`config.mk`:
```
export PLATFORM = ihp-sg13g2
export DESIGN_NAME = pll_lock_supervisor_flat
export DESIGN_NICKNAME = d
export VERILOG_FILES = /design/src/rtl/pll_lock_supervisor_if.sv /design/src/rtl/pll_lock_supervisor.sv /design/src/flat_wrapper.sv
export SDC_FILE = /design/constraint.sdc
export NUM_CORES = 1
export LEC_CHECK = 0
export BUFFER_PORTS_ARGS = -buffer_cell sg13g2_buf_4
export CORE_ASPECT_RATIO = 1.1
export CORE_UTILIZATION = 45
export DETAILED_ROUTE_END_ITERATION = 12
export GPL_TIMING_DRIVEN = 0
export SLEW_MARGIN = 10
export SYNTH_ARGS = -nofsm -noshare
export SYNTH_HDL_FRONTEND = slang
export SYNTH_SLANG_ARGS = --single-unit
```
`constraint.sdc`:
```
create_clock -name clock -period 1.55 [get_ports clock]
set_input_delay 0.155 -clock clock [delete_from_list [all_inputs] [get_ports clock]]
set_output_delay 0.155 -clock clock [all_outputs]
set_load 0.02 [all_outputs]
```
`src/rtl/pll_lock_supervisor_if.sv`:
```
// Signals between the PLL lock supervisor, the PLL and the PLL-domain logic it resets.
// The supervisor takes the master modport and the PLL/downstream side takes the slave modport.
interface pll_lock_supervisor_if #(
  parameter int RETRY_W = 4
);
  logic               PLL_LOCKED;
  logic               PLL_RSTN;
  logic               sys_rstn;
  logic               ready;
  logic [RETRY_W-1:0] retry_count;
  logic               lock_lost;
  logic               fault;

  modport master (
    input  PLL_LOCKED,
    output PLL_RSTN, sys_rstn, ready, retry_count, lock_lost, fault
  );

  modport slave (
    output PLL_LOCKED,
    input  PLL_RSTN, sys_rstn, ready, retry_count, lock_lost, fault
  );
endinterface

```
`src/rtl/pll_lock_supervisor.sv`:
```
// Sequences PLL_RSTN, qualifies a synchronised PLL_LOCKED and releases sys_rstn once lock is stable.
// Optional macro LOCK_RETRY_LIMIT_EN adds a sticky FAULT state after MAX_RETRIES failed attempts.
module pll_lock_supervisor #(
  parameter int RST_CYCLES    = 3_334,
  parameter int LOCK_TIMEOUT  = 333_333,
  parameter int STABLE_CYCLES = 33_333,
  parameter int MAX_RETRIES   = 7,
  parameter int RETRY_W       = 4
) (
  input  logic                    clock,
  input  logic                    rstn,
  pll_lock_supervisor_if.master   pll
);

  localparam int MAX_A   = (RST_CYCLES > LOCK_TIMEOUT) ? RST_CYCLES : LOCK_TIMEOUT;
  localparam int MAX_CYC = (MAX_A > STABLE_CYCLES) ? MAX_A : STABLE_CYCLES;
  localparam int CNT_W   = $clog2(MAX_CYC) + 1;

  if (MAX_RETRIES < 1) begin : g_max_retries_chk
    $error("MAX_RETRIES must be at least 1");
  end

  typedef enum logic [2:0] {
    S_PLL_RESET,
    S_WAIT_LOCK,
    S_STABLE,
    S_RUN
`ifdef LOCK_RETRY_LIMIT_EN
    , S_FAULT
`endif
  } state_t;

  state_t             state, state_nxt;
  logic [CNT_W-1:0]   cnt;
  logic [RETRY_W-1:0] retry_q, retry_nxt, retry_inc;
  logic               lost_q, lost_nxt;
  logic               pll_rstn_q, sys_rstn_q;
  logic               sync_p0, sync_p1;
  logic               lk;

  // Stage p0/p1: two-flop synchroniser for the asynchronous lock indicator
  always_ff @(posedge clock or negedge rstn) begin
    if (!rstn) begin
      sync_p0 <= 1'b0;
      sync_p1 <= 1'b0;
    end else begin
      sync_p0 <= pll.PLL_LOCKED;
      sync_p1 <= sync_p0;
    end
  end

  assign lk        = sync_p1;
  assign retry_inc = (&retry_q) ? retry_q : retry_q + 1'b1;

  always_comb begin
    state_nxt = state;
    retry_nxt = retry_q;
    lost_nxt  = lost_q;
    case (state)
      S_PLL_RESET: begin
        if (cnt == CNT_W'(RST_CYCLES - 1)) state_nxt = S_WAIT_LOCK;
      end
      S_WAIT_LOCK: begin
        // Lock seen on the timeout cycle still counts as lock
        if (lk) begin
          state_nxt = S_STABLE;
        end else if (cnt == CNT_W'(LOCK_TIMEOUT - 1)) begin
          retry_nxt = retry_inc;
`ifdef LOCK_RETRY_LIMIT_EN
          if (retry_inc == RETRY_W'(MAX_RETRIES)) state_nxt = S_FAULT;
          else                                    state_nxt = S_PLL_RESET;
`else
          state_nxt = S_PLL_RESET;
`endif
        end
      end
      S_STABLE: begin
        if (!lk)                                     state_nxt = S_WAIT_LOCK;
        else if (cnt == CNT_W'(STABLE_CYCLES - 1))   state_nxt = S_RUN;
      end
      S_RUN: begin
        if (!lk) begin
          state_nxt = S_PLL_RESET;
          lost_nxt  = 1'b1;
        end
      end
`ifdef LOCK_RETRY_LIMIT_EN
      S_FAULT: state_nxt = S_FAULT;
`endif
      default: state_nxt = S_PLL_RESET;
    endcase
  end

  // Outputs are registered from the next state so they move on the same edge as the state
  always_ff @(posedge clock or negedge rstn) begin
    if (!rstn) begin
      state      <= S_PLL_RESET;
      cnt        <= '0;
      retry_q    <= '0;
      lost_q     <= 1'b0;
      pll_rstn_q <= 1'b0;
      sys_rstn_q <= 1'b0;
    end else begin
      state      <= state_nxt;
      retry_q    <= retry_nxt;
      lost_q     <= lost_nxt;
      pll_rstn_q <= (state_nxt == S_WAIT_LOCK) || (state_nxt == S_STABLE) || (state_nxt == S_RUN);
      sys_rstn_q <= (state_nxt == S_RUN);
      if (state_nxt != state)      cnt <= '0;
      else if (cnt != {CNT_W{1'b1}}) cnt <= cnt + 1'b1;
    end
  end

`ifdef LOCK_RETRY_LIMIT_EN
  logic fault_q;

  always_ff @(posedge clock or negedge rstn) begin
    if (!rstn) fault_q <= 1'b0;
    else       fault_q <= (state_nxt == S_FAULT);
  end

  assign pll.fault = fault_q;
`else
  assign pll.fault = 1'b0;
`endif

  assign pll.PLL_RSTN    = pll_rstn_q;
  assign pll.sys_rstn    = sys_rstn_q;
  assign pll.ready       = sys_rstn_q;
  assign pll.retry_count = retry_q;
  assign pll.lock_lost   = lost_q;

endmodule

```
`src/flat_wrapper.sv`:
```
// flat-port wrapper written by rule: the top's interface ports become plain ports
module pll_lock_supervisor_flat 
#(
  parameter int RST_CYCLES    = 3_334,
  parameter int LOCK_TIMEOUT  = 333_333,
  parameter int STABLE_CYCLES = 33_333,
  parameter int MAX_RETRIES   = 7,
  parameter int RETRY_W       = 4
)
  (clock, rstn, pll_PLL_LOCKED, pll_PLL_RSTN, pll_sys_rstn, pll_ready, pll_retry_count, pll_lock_lost, pll_fault);
  pll_lock_supervisor_if #(.RETRY_W(RETRY_W)) pll_i ();
  input  logic clock;
  input  logic rstn;
  input wire logic [$bits(pll_i.PLL_LOCKED)-1:0] pll_PLL_LOCKED;
  output wire logic [$bits(pll_i.PLL_RSTN)-1:0] pll_PLL_RSTN;
  output wire logic [$bits(pll_i.sys_rstn)-1:0] pll_sys_rstn;
  output wire logic [$bits(pll_i.ready)-1:0] pll_ready;
  output wire logic [$bits(pll_i.retry_count)-1:0] pll_retry_count;
  output wire logic [$bits(pll_i.lock_lost)-1:0] pll_lock_lost;
  output wire logic [$bits(pll_i.fault)-1:0] pll_fault;
  assign pll_i.PLL_LOCKED = pll_PLL_LOCKED;
  assign pll_PLL_RSTN = pll_i.PLL_RSTN;
  assign pll_sys_rstn = pll_i.sys_rstn;
  assign pll_ready = pll_i.ready;
  assign pll_retry_count = pll_i.retry_count;
  assign pll_lock_lost = pll_i.lock_lost;
  assign pll_fault = pll_i.fault;
  pll_lock_supervisor #(.RST_CYCLES(RST_CYCLES), .LOCK_TIMEOUT(LOCK_TIMEOUT), .STABLE_CYCLES(STABLE_CYCLES), .MAX_RETRIES(MAX_RETRIES), .RETRY_W(RETRY_W)) u_core (.clock(clock), .rstn(rstn), .pll(pll_i));
endmodule
```
# Word-level counts from Yosys, hierarchy flattened

Cells that the tools add are included.

Add/sub/neg operators: 2
$mul: 0
Divide/modulo/power cells: 0
Magnitude comparators: 0
Eq/ne operators: 11
Shift operators: 0
Muxes and demuxes: 9
Bitwise gates (word level): 2
Reduce and logical (&&, ||, !) cells: 7

Operator list:

| cell                                             | number |
|---|---|
| two-way mux 20 bit                               | 2 |
| adder 20 x 1 -> 20 bit (second input constant)   | 1 |
| == test 20 x 12 -> 1 bit (second input constant) | 1 |
| == test 20 x 16 -> 1 bit (second input constant) | 1 |
| == test 20 x 19 -> 1 bit (second input constant) | 1 |
| inequality test 20 bit (second input constant)   | 1 |
| two-way mux 3 bit                                | 6 |
| == test 3 x 2 -> 1 bit (second input constant)   | 4 |
| one-hot mux 3 bit (4 select lines)               | 1 |
| AND reduction 4 bit                              | 2 |
| == test 3 x 1 -> 1 bit (second input constant)   | 2 |
| adder 4 x 1 -> 4 bit (second input constant)     | 1 |
| logical NOT 3 bit                                | 1 |
| inequality test 3 bit                            | 1 |
| logical OR 1 bit                                 | 2 |
| NOT 1 bit                                        | 2 |
| AND reduction 2 bit                              | 1 |
| nonzero test 2 bit                               | 1 |

Flip-flop bits (word level): 32
Bits in latches: 0
Bits in writable memories: 0
Bits in read-only memories: 0
Bits of input ports: 3
Output and inout port bits: 9
Word-level logic and storage cells: 39
Memories kept: 0

# Longest topological paths before layout

Gate-level depths: netlist (run 1).

Depth after elaboration: 7
Depth in mapped cells: 6
Mapped depth without buffers: 5

# Worst setup path before layout (run 1)

Ideal clock, no wire load.

Kind: reg2reg
Start: register u_core.cnt[0]
End: register u_core.cnt[17]
Setup time: 120 ps
Arrival: 1027 ps
Required time: 1430 ps
Setup slack: 403 ps
Stages on the path, launching flop included: 6
Path buffers: 0
Period minus slack after synthesis: 1147 ps
Path through: dfrbpq_1 > nand4_1 > nor4_2 > and2_2 > and4_1 > nor3_1

Longest elaborated chain between the ends: 6
Elaborated cells on any way between the ends: 15
Those cells by class: 1 x add/sub; 5 x eq/ne; 8 x mux; 1 x reduce/logical

Ends and longest elaborated chain:

| what                                                                        | RTL line                                             | RTL |
|---|---|---|
| from (decl)                                                                 | pll_lock_supervisor.sv:34                            | `logic [CNT_W-1:0] cnt;` |
| from (signal assigned)                                                      | pll_lock_supervisor.sv:110                           | `else if (cnt != {CNT_W{1'b1}}) cnt <= cnt + 1'b1;` |
| == test 20 x 16 -> 1 bit / == test 20 x 19 -> 1 bit (equally long branches) | pll_lock_supervisor.sv:79, pll_lock_supervisor.sv:67 |  |
| two-way mux 3 bit, on equally long branches                                 | pll_lock_supervisor.sv:79, pll_lock_supervisor.sv:67 |  |
| two-way mux 3 bit, on equally long branches                                 | pll_lock_supervisor.sv:78, pll_lock_supervisor.sv:65 |  |
| one-hot mux 3 bit (4 select lines)                                          | pll_lock_supervisor.sv:59                            | `case (state)` |
| inequality test 3 bit                                                       | pll_lock_supervisor.sv:109                           | `if (state_nxt != state) cnt <= '0;` |
| two-way mux 20 bit / nonzero test 2 bit (equally long branches)             | n/a                                                  |  |

Parallel ways exist; a longest one is shown, timed or not. The select of a mux whose other input is x is not followed.
A chain may end at the register's enable or synchronous reset.

# Worst setup path after layout (run 1)

Same ends and word-level chain as after synthesis.

==> key figures, run 1 <==
Outcome
  • Outcome: completed

Setup path
  • Startpoint class of the critical path: flip-flop
  • R2R Setup Slk: 150 ps
  • Crit. End Element: flip-flop
  • Critical path launch point: u_core.cnt[0]$_DFFE_PN0P_
  • Worst r2r src: u_core.cnt[0]$_DFFE_PN0P_
  • Slowest cell delay on critical path: 350 ps
  • Critical path cell sequence: nand4_1, nor4_2, and2_2, and4_1, nor3_1
  • Critical Path RT: 1650 ps
  • Crit-path max FO: 8
  • Worst path slowest cell: nor4_2
  • Worst r2r dst: u_core.cnt[17]$_DFFE_PN0P_
  • Worst r2r path cells: 5
  • Worst Path Arrival: 1500 ps
  • CP Class: reg2reg

Floorplanning
  • Ports: 12
  • Die height: 120 microns
  • Die area: 13,500 sq um
  • Rows: 22
  • Core Region: 6390 sq um
  • Die W: 112 microns
  • TAP cells: 0
  • Starting Density: 46.3%

Drt
  • Vias per cell: 6.66
  • Routed Wire Length: 4980 microns
  • Number of nets with antenna violations after routing: 0
  • First-pass iteration count of the detailed router: 4
  • Via count: around 1,400
  • Wirelength per Cell: 24.4 microns
  • # DRC: 0
  • DRT iter0 DRCs: 84

Cells and area
  • Synth-to-Final Area Change: 12.1%
  • Final instance area: 3310 sq um
  • Area of the multi-input gates: 1340 sq um
  • Register area: 1520 sq um
  • Antenna Cells: 0
  • Final nets: between 200 and 250
  • Fillers: 372
  • Share of layout cells above drive strength 1: approximately 15%

Global routing
  • Global-route usage over all layers: 5.67%
  • First-pass GRT wire length: 8160 microns
  • GRT overflow: 0
  • Largest net degree at the start of global routing: 9
  • Antenna violations before repair: 0
  • Vias in the first global route: 1,339

Yosys
  • Syn Area/Cell: 16.9 sq um
  • Ys Warns: 1
  • Post-synth top flop: dfrbpq_1
  • Syn_nets: 178
  • Sequential area share after synthesis: 51.4%
  • Yosys reg bits: 31
  • Syn Inst Count: 175
  • Synth unique cells: 30
  • Cell Area, Synth: 2960 sq um

CTS
  • Skew-Pair Late Insertion Delay: 220 ps
  • CTS root buffer: buf_4
  • CTS tree: done
  • H-tree Lvls: 3
  • Reg clk slew, reported paths: 40 ps
  • Clock tree sinks: 31
  • # Post-CTS Setup Buffers: 0
  • Maximum root-to-sink buffer count: 2
  • TritonCTS Buffers: 9

Worst hold path
  • Hold Crit Start: u_core.sync_p0$_DFF_PN0_
  • Hold WC Path Type: reg2reg
  • Hold depth: 0
  • WHS Endpoint: u_core.lk$_DFF_PN0_

Placed design
  • DP HPWL: 3690 microns
  • Placed Area: 3160 sq um
  • Gp weighted congestion: between 0.4 and 0.5
  • Port bufs: 10
  • Place WS: 147 ps

STA
  • Clock Skews: 5.05 ps
  • Unrepaired setup endpoints after global routing: no
  • Worst-margin pin slew: 354 ps
  • Post-Route Setup TNS: 0 ps
  • Slew HR: 85.9%
  • Final hold vios: 0
  • Final period util: between 90 and 100%
  • Min cycle time layout: 1400 ps
  • Hold WS: 195 ps
  • Setup Viol. Count Final: 0
  • Max-fanout violation count: 0
  • PnR worst setup slack: between 150 and 200 ps
  • Fmax: 716 MHz
  • Slew Viols, Final: 0

Pwr
  • Pwr Total: 1.49 mW
  • Leak Pwr: about 210 nW
  • P per Cell Area: 451 nW/um^2
  • Max VDD drop: about 0.0016 V

Job
  • # Max-Cap Violations: 0
per-layer routing:
layer / wire length, microns / global-route usage, % / vias up
Metal5: 0 / 0 / -
Metal4: 73 / 0 / 0
Metal3: 2140 / 8.34 / 19
Metal2: 2770 / 15.2 / 633
Metal1: - / - / 707
cell families after synthesis:
family                    synth area share [%]
AOI/OAI and AO/OA                         6.88
xor gates and xnor gates                  1.96
buffers and inverters                     3.19
DFF                                       51.4
muxes                                     3.07
other                                    0.246
and+or+nand+nor                           33.3
critical path, delay by kind of cell (launching register included):
| family | cells | cell delay (ps) |
|---|---|---|
| simple gates | 5 | 1010 |
| flops | 1 | 270 |
cells in the mapped netlist, types with 2 or more instances:
cell type	count	share of area, %
and4_1	5	2.5
nor3_2	2	1.1
nor4_1	7	2.6
nand4_1	9	3.3
inv_1	9	1.7
nand3_1	6	1.8
buf_1	3	0.74
nand2b_1	4	1.2
nand2_1	13	3.2
a21oi_1	13	4.0
a21o_1	2	0.86
dfrbpq_1	31	51
nor4_2	4	2.9
nor3_1	13	4.0
nor2_1	19	4.7
o21ai_1	5	1.5
and3_1	3	1.3
nor2b_1	7	2.1
and2_1	2	0.61
mux2_1	5	3.1
xnor2_1	4	2.0
where the power goes:
part / total, mW / internal, mW / switching [mW]
logic: 0.0191 / 0.00608 / 0.0130
registers: 1.07 / 1.07 / 0.000782
clock network: 0.403 / 0.214 / 0.189
total: 1.49 / 1.29 / 0.203
stage by stage:
stage                     instances  util, %
final                           204     51.9
after global routing            204     51.9
after CTS                       203     51.6
after detailed placement        193     49.5
after global placement          185     48.6
after floorplan                 175        -
timing repair:
item | CTS | global route
endpoints found under the hold margin | 0 | 1
hold buffers | 0 | 1
gates resized for setup | 0 | 1
endpoints found under the setup margin | 0 | 8
state kept, by name, summed over array words and instances (netlist names):
signal / flops
u_core.state: 2
u_core.lk: 1
u_core.sync_p0: 1
u_core.cnt: 20
u_core.pll.ready: 1
u_core.pll.lock_lost: 1
u_core.pll.PLL_RSTN: 1
u_core.pll.retry_count: 4
cells in the final DEF (no fill, tap or decap), drive strengths merged, types with 6 or more instances in the layout:
cell type,n
buf,32
dfrbpq,31
nor2,19
nor3,15
nand2,13
a21oi,13
nor4,11
inv,10
nand4,9
nor2b,7
nand3,6
area by class of cell:
class | count | share of cell area [%]
sequential | 31 | 45.8
clock buffer | 9 | 3.94
timing repair buffer | 19 | 6.68
inverter | 9 | 1.48
buffer | 5 | 1.37
clock inverter | 1 | 0.164
tie | 1 | 0.219
multi-input combinational | 129 | 40.3
worst max-delay path by stage:
stage	endpoint	slack [ps]
after floorplan	u_core.cnt[17]$_DFFE_PN0P_	400
after global placement	u_core.cnt[17]$_DFFE_PN0P_	230
after detailed placement	u_core.cnt[10]$_DFFE_PN0P_	150
after CTS	u_core.cnt[2]$_DFFE_PN0P_	120
after global routing	u_core.cnt[18]$_DFFE_PN0P_	10
final	u_core.cnt[17]$_DFFE_PN0P_	150
Note: power is estimated with default switching activity, not from simulation.
==> run 2, diff against run 1 <==
- CTS_CLUSTER_SIZE: not set -> 4
- clock period: 1.55 -> 1.4 ns (I/O delays scaled with it)
==> key figures, run 2 (same netlist as run 1, synthesis figures left out) <==
Drt
  • DR WL Metal3: 2180 microns (+1.5%)
  • # DRC: 0 (unchanged)
  • Via count: 1,398 (+2.9%)
  • Wirelength per Cell: 24.2 microns (-0.91%)
  • Vias per cell: 6.63 (-0.54%)
  • Wl on Metal2: 2730 microns (-1.3%)
  • DRT iter0 DRCs: 99 (+18%)
  • Routed Wire Length: 5110 microns (+2.5%)
  • First-pass iteration count of the detailed router: 4 (unchanged)
  • Number of nets with antenna violations after routing: 0 (unchanged)
  • Metal4 routed WL: 198 microns (+170%)

STA
  • Clock Skews: 5.57 ps (+0.522 ps)
  • Final hold vios: 0 (unchanged)
  • Slew HR: 86.1% (+0.19 points)
  • Setup Viol. Count Final: 0 (unchanged)
  • Max-fanout violation count: 0 (unchanged)
  • Worst-margin pin slew: 349 ps (-4.83 ps)
  • Slew Viols, Final: 0 (unchanged)
  • Fmax: 772 MHz (+7.9%)
  • Final period util: 92.5% (+2.4 points)
  • Min cycle time layout: 1290 ps (-102 ps)
  • Unrepaired setup endpoints after global routing: no

Pwr
  • Pwr Total: 1.65 mW (+11%)
  • Max VDD drop: 0.00248 V (+55%)
  • Int Pwr: 1.43 mW (+11%)
  • Leak Pwr: 201 nW (-2.1%)
  • Seq pwr share: 71.9% (about the same)
  • P per Cell Area: 487 nW/um^2 (+8.0%)
  • Psw: 0.221 mW (+9.1%)
  • Clock power share: 26.8% (-0.2 points)
  • Comb pwr share: 1.3% (about the same)
  • Sw Share: 13.4% (-0.17 points)

Cells and area
  • Share of layout cells above drive strength 1: 17.5% (+2.8 points)
  • Max reg flops: 20 (unchanged)
  • Largest reg by FF count: u_core.cnt
  • Commonest cells after routing, fill and taps aside: dfrbpq_1 (30), buf_4 (20), nor2_1 (19)
  • Final nets: 215 (+3.4%)
  • Synth-to-Final Area Change: 14.7%
  • Antenna Cells: 0 (unchanged)
  • Layout Cells excl Fill: 211 (+3.4%)
  • Final core occ: 53.1% (+1.2 points)
  • Leading cell type in the layout, fill and taps excluded: dfrbpq_1

Setup path
  • Critical path launch point: u_core.cnt[7]$_DFFE_PN0P_
  • Startpoint class of the critical path: flip-flop
  • Worst Path Arrival: 1390 ps (-110 ps)
  • Worst r2r src: u_core.cnt[7]$_DFFE_PN0P_
  • Critical Path RT: 1500 ps (-150 ps)
  • CP Class: reg2reg
  • Crit-path max FO: 8 (unchanged)
  • Crit. End Element: flip-flop

Floorplanning
  • Die area: 13,500 sq um (unchanged)
  • TAP cells: 0 (unchanged)
  • Die height: 120 microns (unchanged)
  • Die W: 112 microns (unchanged)
  • Core Region: 6390 sq um (unchanged)
  • Starting Density: 46.3% (unchanged)
  • Ports: 12 (unchanged)
  • Rows: 22 (unchanged)

Global routing
  • Vias in the first global route: 1,343 (+0.30%)
  • Global-route usage over all layers: 5.67% (unchanged)
  • Antenna violations before repair: 0 (unchanged)
  • GRT overflow: 0 (unchanged)
  • Largest net degree at the start of global routing: 9 (unchanged)
  • First-pass GRT wire length: 8160 microns (unchanged)

CTS
  • Clock tree sinks: 31 (unchanged)
  • Maximum root-to-sink buffer count: 2 (unchanged)
  • CTS root buffer: buf_4
  • H-tree Lvls: 3 (unchanged)
  • Reg clk slew, reported paths: 40 ps (about the same)
  • CTS tree: done
  • TritonCTS Buffers: 9 (unchanged)
  • Skew-Pair Late Insertion Delay: 220 ps (about the same)

Placed design
  • Dpl cells: 193 (unchanged)
  • Port bufs: 10 (unchanged)
  • Gp weighted congestion: 0.448 (unchanged)
  • DP HPWL: 3690 microns (unchanged)

Worst hold path
  • Hold Crit Start: u_core.sync_p0$_DFF_PN0_
  • Hold WC Path Type: reg2reg

Outcome
  • Outcome: completed

Job
  • # Max-Cap Violations: 0 (unchanged)
run 2: per-layer routing:
layer | part of all wire (%) | global-route usage, %
Metal4 | 3.9 | 0
Metal5 | 0 | 0
Metal2 | 53 | 15.2
Metal3 | 43 | 8.36
run 2: cell type report:
cell class | count | area, sq um
plain buffers | 5 | 45.4
clock buffers | 9 | 131
clock inverters | 1 | 5.44
fillers | 371 | 3000
inverters | 9 | 49.0
multi-input cells | 129 | 1360
flip-flops and latches | 31 | 1520
tie cells | 1 | 7.26
repair buffers | 26 | 278
run 2: power by group through the flow:
stage	combinational [mW]	clock [mW]	sequential, mW
final	0.0212	0.442	1.19
after global routing	0.0234	0.496	1.19
after CTS	0.0215	0.456	1.19
after detailed placement	0.0199	0	1.20
after global placement	0.0159	0	1.20
after floorplan	0.00220	0	1.20
run 2: worst paths after layout:
kind | end | slack, ps | cells after the start
worst max-delay path | u_core.cnt[2]$_DFFE_PN0P_ | 110 | 7
worst min-delay path | u_core.lk$_DFF_PN0_ | 190 | 0
worst max register to register | u_core.cnt[2]$_DFFE_PN0P_ | 110 | 7
worst min register to register | u_core.lk$_DFF_PN0_ | 190 | 0
max in group asynchronous | u_core.cnt[1]$_DFFE_PN0P_ | 600 | 4
min in group asynchronous | u_core.pll.retry_count[0]$_DFFE_PN0P_ | 250 | 2
run 2: critical path, stage by stage, from the launching register on:
cell and delay, ps:
dfrbpq_1 220, nor4_1 160, and4_2 230, nand4_1 140, nand4_1 110, buf_4 110
buf_2 130, nor4_1 70
run 2: metrics by stage:
| stage | setup slack (ps) | cell area [sq um] | TNS, ps | hold slack [ps] |
|---|---|---|---|---|
| 2_1_floorplan | 253 | 2960 | 0 | 172 |
| 4_1_cts | 12.4 | 3310 | 0 | 198 |
| 3_5_place_dp | -2.51 | 3160 | -4.47 | 187 |
| 3_3_place_gp | 75.2 | 3100 | 0 | 185 |
| 6_report | 105 | 3390 | 0 | 195 |
| 5_1_grt | 0.447 | 3390 | 0 | 205 |
run 2: repair_timing:
item,CTS,global route
setup buffers,0,7
resized for setup,1,5
hold buffers,1,0
setup endpoints to repair,8,18
pin swaps,0,4
hold endpoints to repair,1,0
==> run 3, diff against run 2 <==
- CTS_BUF_LIST: not set -> sg13g2_buf_16
==> key figures, run 3 (same netlist as run 1, synthesis figures left out) <==
Setup path
  • Critical Path RT: 1430 ps (-70 ps)
  • Slowest cell delay on critical path: 230 ps (about the same)
  • Cell family with most CP delay: simple AND/OR/NAND/NOR gates
  • Crit. End Element: flip-flop
  • Startpoint class of the critical path: flip-flop
  • R2R Setup Slk: 120 ps (about the same)
  • Number of buffer and inverter stages on the critical path: 2 (unchanged)
  • Crit-path max FO: 8 (unchanged)
  • Worst path slowest cell: and4_2
  • Critical path cell sequence: nor4_1, and4_2, nand4_1, nand4_1, buf_4, buf_4, nor4_1
  • CP Class: reg2reg
  • Worst Path Arrival: 1310 ps (-80 ps)

CTS
  • Maximum root-to-sink buffer count: 2 (unchanged)
  • CTS tree: done
  • Skew-Pair Late Insertion Delay: 160 ps (-60 ps)
  • Clock tree sinks: 31 (unchanged)
  • H-tree Lvls: 3 (unchanged)
  • TritonCTS Buffers: 9 (unchanged)
  • Hold Buf Count CTS: 0 (-1)
  • CTS root buffer: buf_16
  • Reg clk slew, reported paths: 20 ps (-20 ps)

Drt
  • Vias per cell: 6.54 (-1.4%)
  • Wirelength per Cell: 24.3 microns (+0.32%)
  • Number of nets with antenna violations after routing: 0 (unchanged)
  • Via count: 1,366 (-2.3%)
  • Routed Wire Length: 5070 microns (-0.63%)
  • DRT iter0 DRCs: 83 (-16%)
  • # DRC: 0 (unchanged)
  • First-pass iteration count of the detailed router: 4 (unchanged)

Cells and area
  • Commonest cells after routing, fill and taps aside: dfrbpq_1 (31), nor2_1 (19)
  • Leading cell type in the layout, fill and taps excluded: dfrbpq_1
  • Fillers: 352 (-5.1%)
  • Synth-to-Final Area Change: 23.5%
  • Largest reg by FF count: u_core.cnt
  • Max reg flops: 20 (unchanged)
  • Final nets: 213 (-0.93%)
  • Antenna Cells: 0 (unchanged)
  • Share of layout cells above drive strength 1: 17.2% (-0.31 points)

Pwr
  • Max VDD drop: 0.00473 V (+90%)
  • Leak Pwr: 193 nW (-3.7%)
  • Pwr Total: 2.46 mW (+49%)
  • P per Cell Area: 674 nW/um^2 (+38%)

Floorplanning
  • TAP cells: 0 (unchanged)
  • Starting Density: 46.3% (unchanged)
  • Die area: 13,500 sq um (unchanged)
  • Rows: 22 (unchanged)
  • Die W: 112 microns (unchanged)
  • Die height: 120 microns (unchanged)
  • Ports: 12 (unchanged)
  • Core Region: 6390 sq um (unchanged)

STA
  • Fmax: 781 MHz (+1.1%)
  • Final period util: 91.5% (-1.0 points)
  • Worst-margin pin slew: 341 ps (-8.40 ps)
  • Clock Skews: 5.30 ps (-0.271 ps)
  • Slew HR: 86.4% (+0.34 points)
  • Max-fanout violation count: 0 (unchanged)
  • Final hold vios: 0 (unchanged)
  • Hold WS: 74.2 ps (-121 ps)
  • Unrepaired setup endpoints after global routing: no
  • Min cycle time layout: 1280 ps (-14.5 ps)
  • Setup Viol. Count Final: 0 (unchanged)
  • Post-Route Setup TNS: 0 ps (unchanged)
  • Slew Viols, Final: 0 (unchanged)

Placed design
  • DP HPWL: 3690 microns (unchanged)
  • Gp weighted congestion: 0.448 (unchanged)
  • Port bufs: 10 (unchanged)

Global routing
  • Largest net degree at the start of global routing: 9 (unchanged)
  • Global-route usage over all layers: 5.72% (+0.054 points)
  • Vias in the first global route: 1,363 (+1.5%)
  • GRT overflow: 0 (unchanged)
  • First-pass GRT wire length: 8340 microns (+2.2%)
  • Antenna violations before repair: 0 (unchanged)

Worst hold path
  • Hold WC Path Type: in2reg

Outcome
  • Outcome: completed

Job
  • # Max-Cap Violations: 0 (unchanged)
## run 3: worst paths after layout
| kind | start | to | depth (start not counted) |
|---|---|---|---|
| worst min register to register | u_core.sync_p0$_DFF_PN0_ | u_core.lk$_DFF_PN0_ | 0 |
| worst min-delay path | pll_PLL_LOCKED | u_core.sync_p0$_DFF_PN0_ | 1 |
| worst max-delay path | u_core.cnt[1]$_DFFE_PN0P_ | u_core.cnt[2]$_DFFE_PN0P_ | 7 |
| min in group asynchronous | rstn | u_core.pll.retry_count[0]$_DFFE_PN0P_ | 2 |
| max in group asynchronous | rstn | u_core.cnt[8]$_DFFE_PN0P_ | 4 |
| worst max register to register | u_core.cnt[1]$_DFFE_PN0P_ | u_core.cnt[2]$_DFFE_PN0P_ | 7 |
## run 3: timing repair
item,4_1_cts,5_1_grt
endpoints found under the setup margin,8,19
gates cloned,0,0
resized for setup,1,4
pin swaps,0,4
setup buffers,0,6
## run 3: metrics by stage
stage               utilization, %  cell area, sq um  cells  worst slack (ps)
floorplan                        -              2960    175               253
global placement              48.6              3100    185              75.2
detailed placement            49.5              3160    193             -2.51
CTS                           56.0              3570    203              2.44
global route                  57.1              3650    209              10.2
finish                        57.1              3650    209               120
## run 3: final cells by class
class                   count  area (sq um)  share of cell area [%]
clock inverters             1          5.44                   0.149
multi-input cells         129          1350                    36.9
clock buffers               9           408                    11.2
plain buffers               5          45.4                    1.24
tie cells                   1          7.26                   0.199
repair buffers             24           267                    7.31
inverters                   9          49.0                    1.34
flip-flops and latches     31          1520                    41.6
## run 3: per-layer routing
metal	track usage, %	up-vias	routed length [microns]
Metal1	-	719	-
Metal5	0	-	0
Metal2	15.2	625	2860
Metal4	0.144	0	107
Metal3	8.45	22	2110
## run 3: report_power, final
part           internal, mW  switching [mW]
clock network         0.933           0.315
logic               0.00524          0.0144
registers              1.19        0.000852
## run 3: worst register-to-register path: cells and delay by family, from the launching register on
kind,cells,stage delay (ps)
buf+inv,2,240
flops,1,220
simple gates,5,700
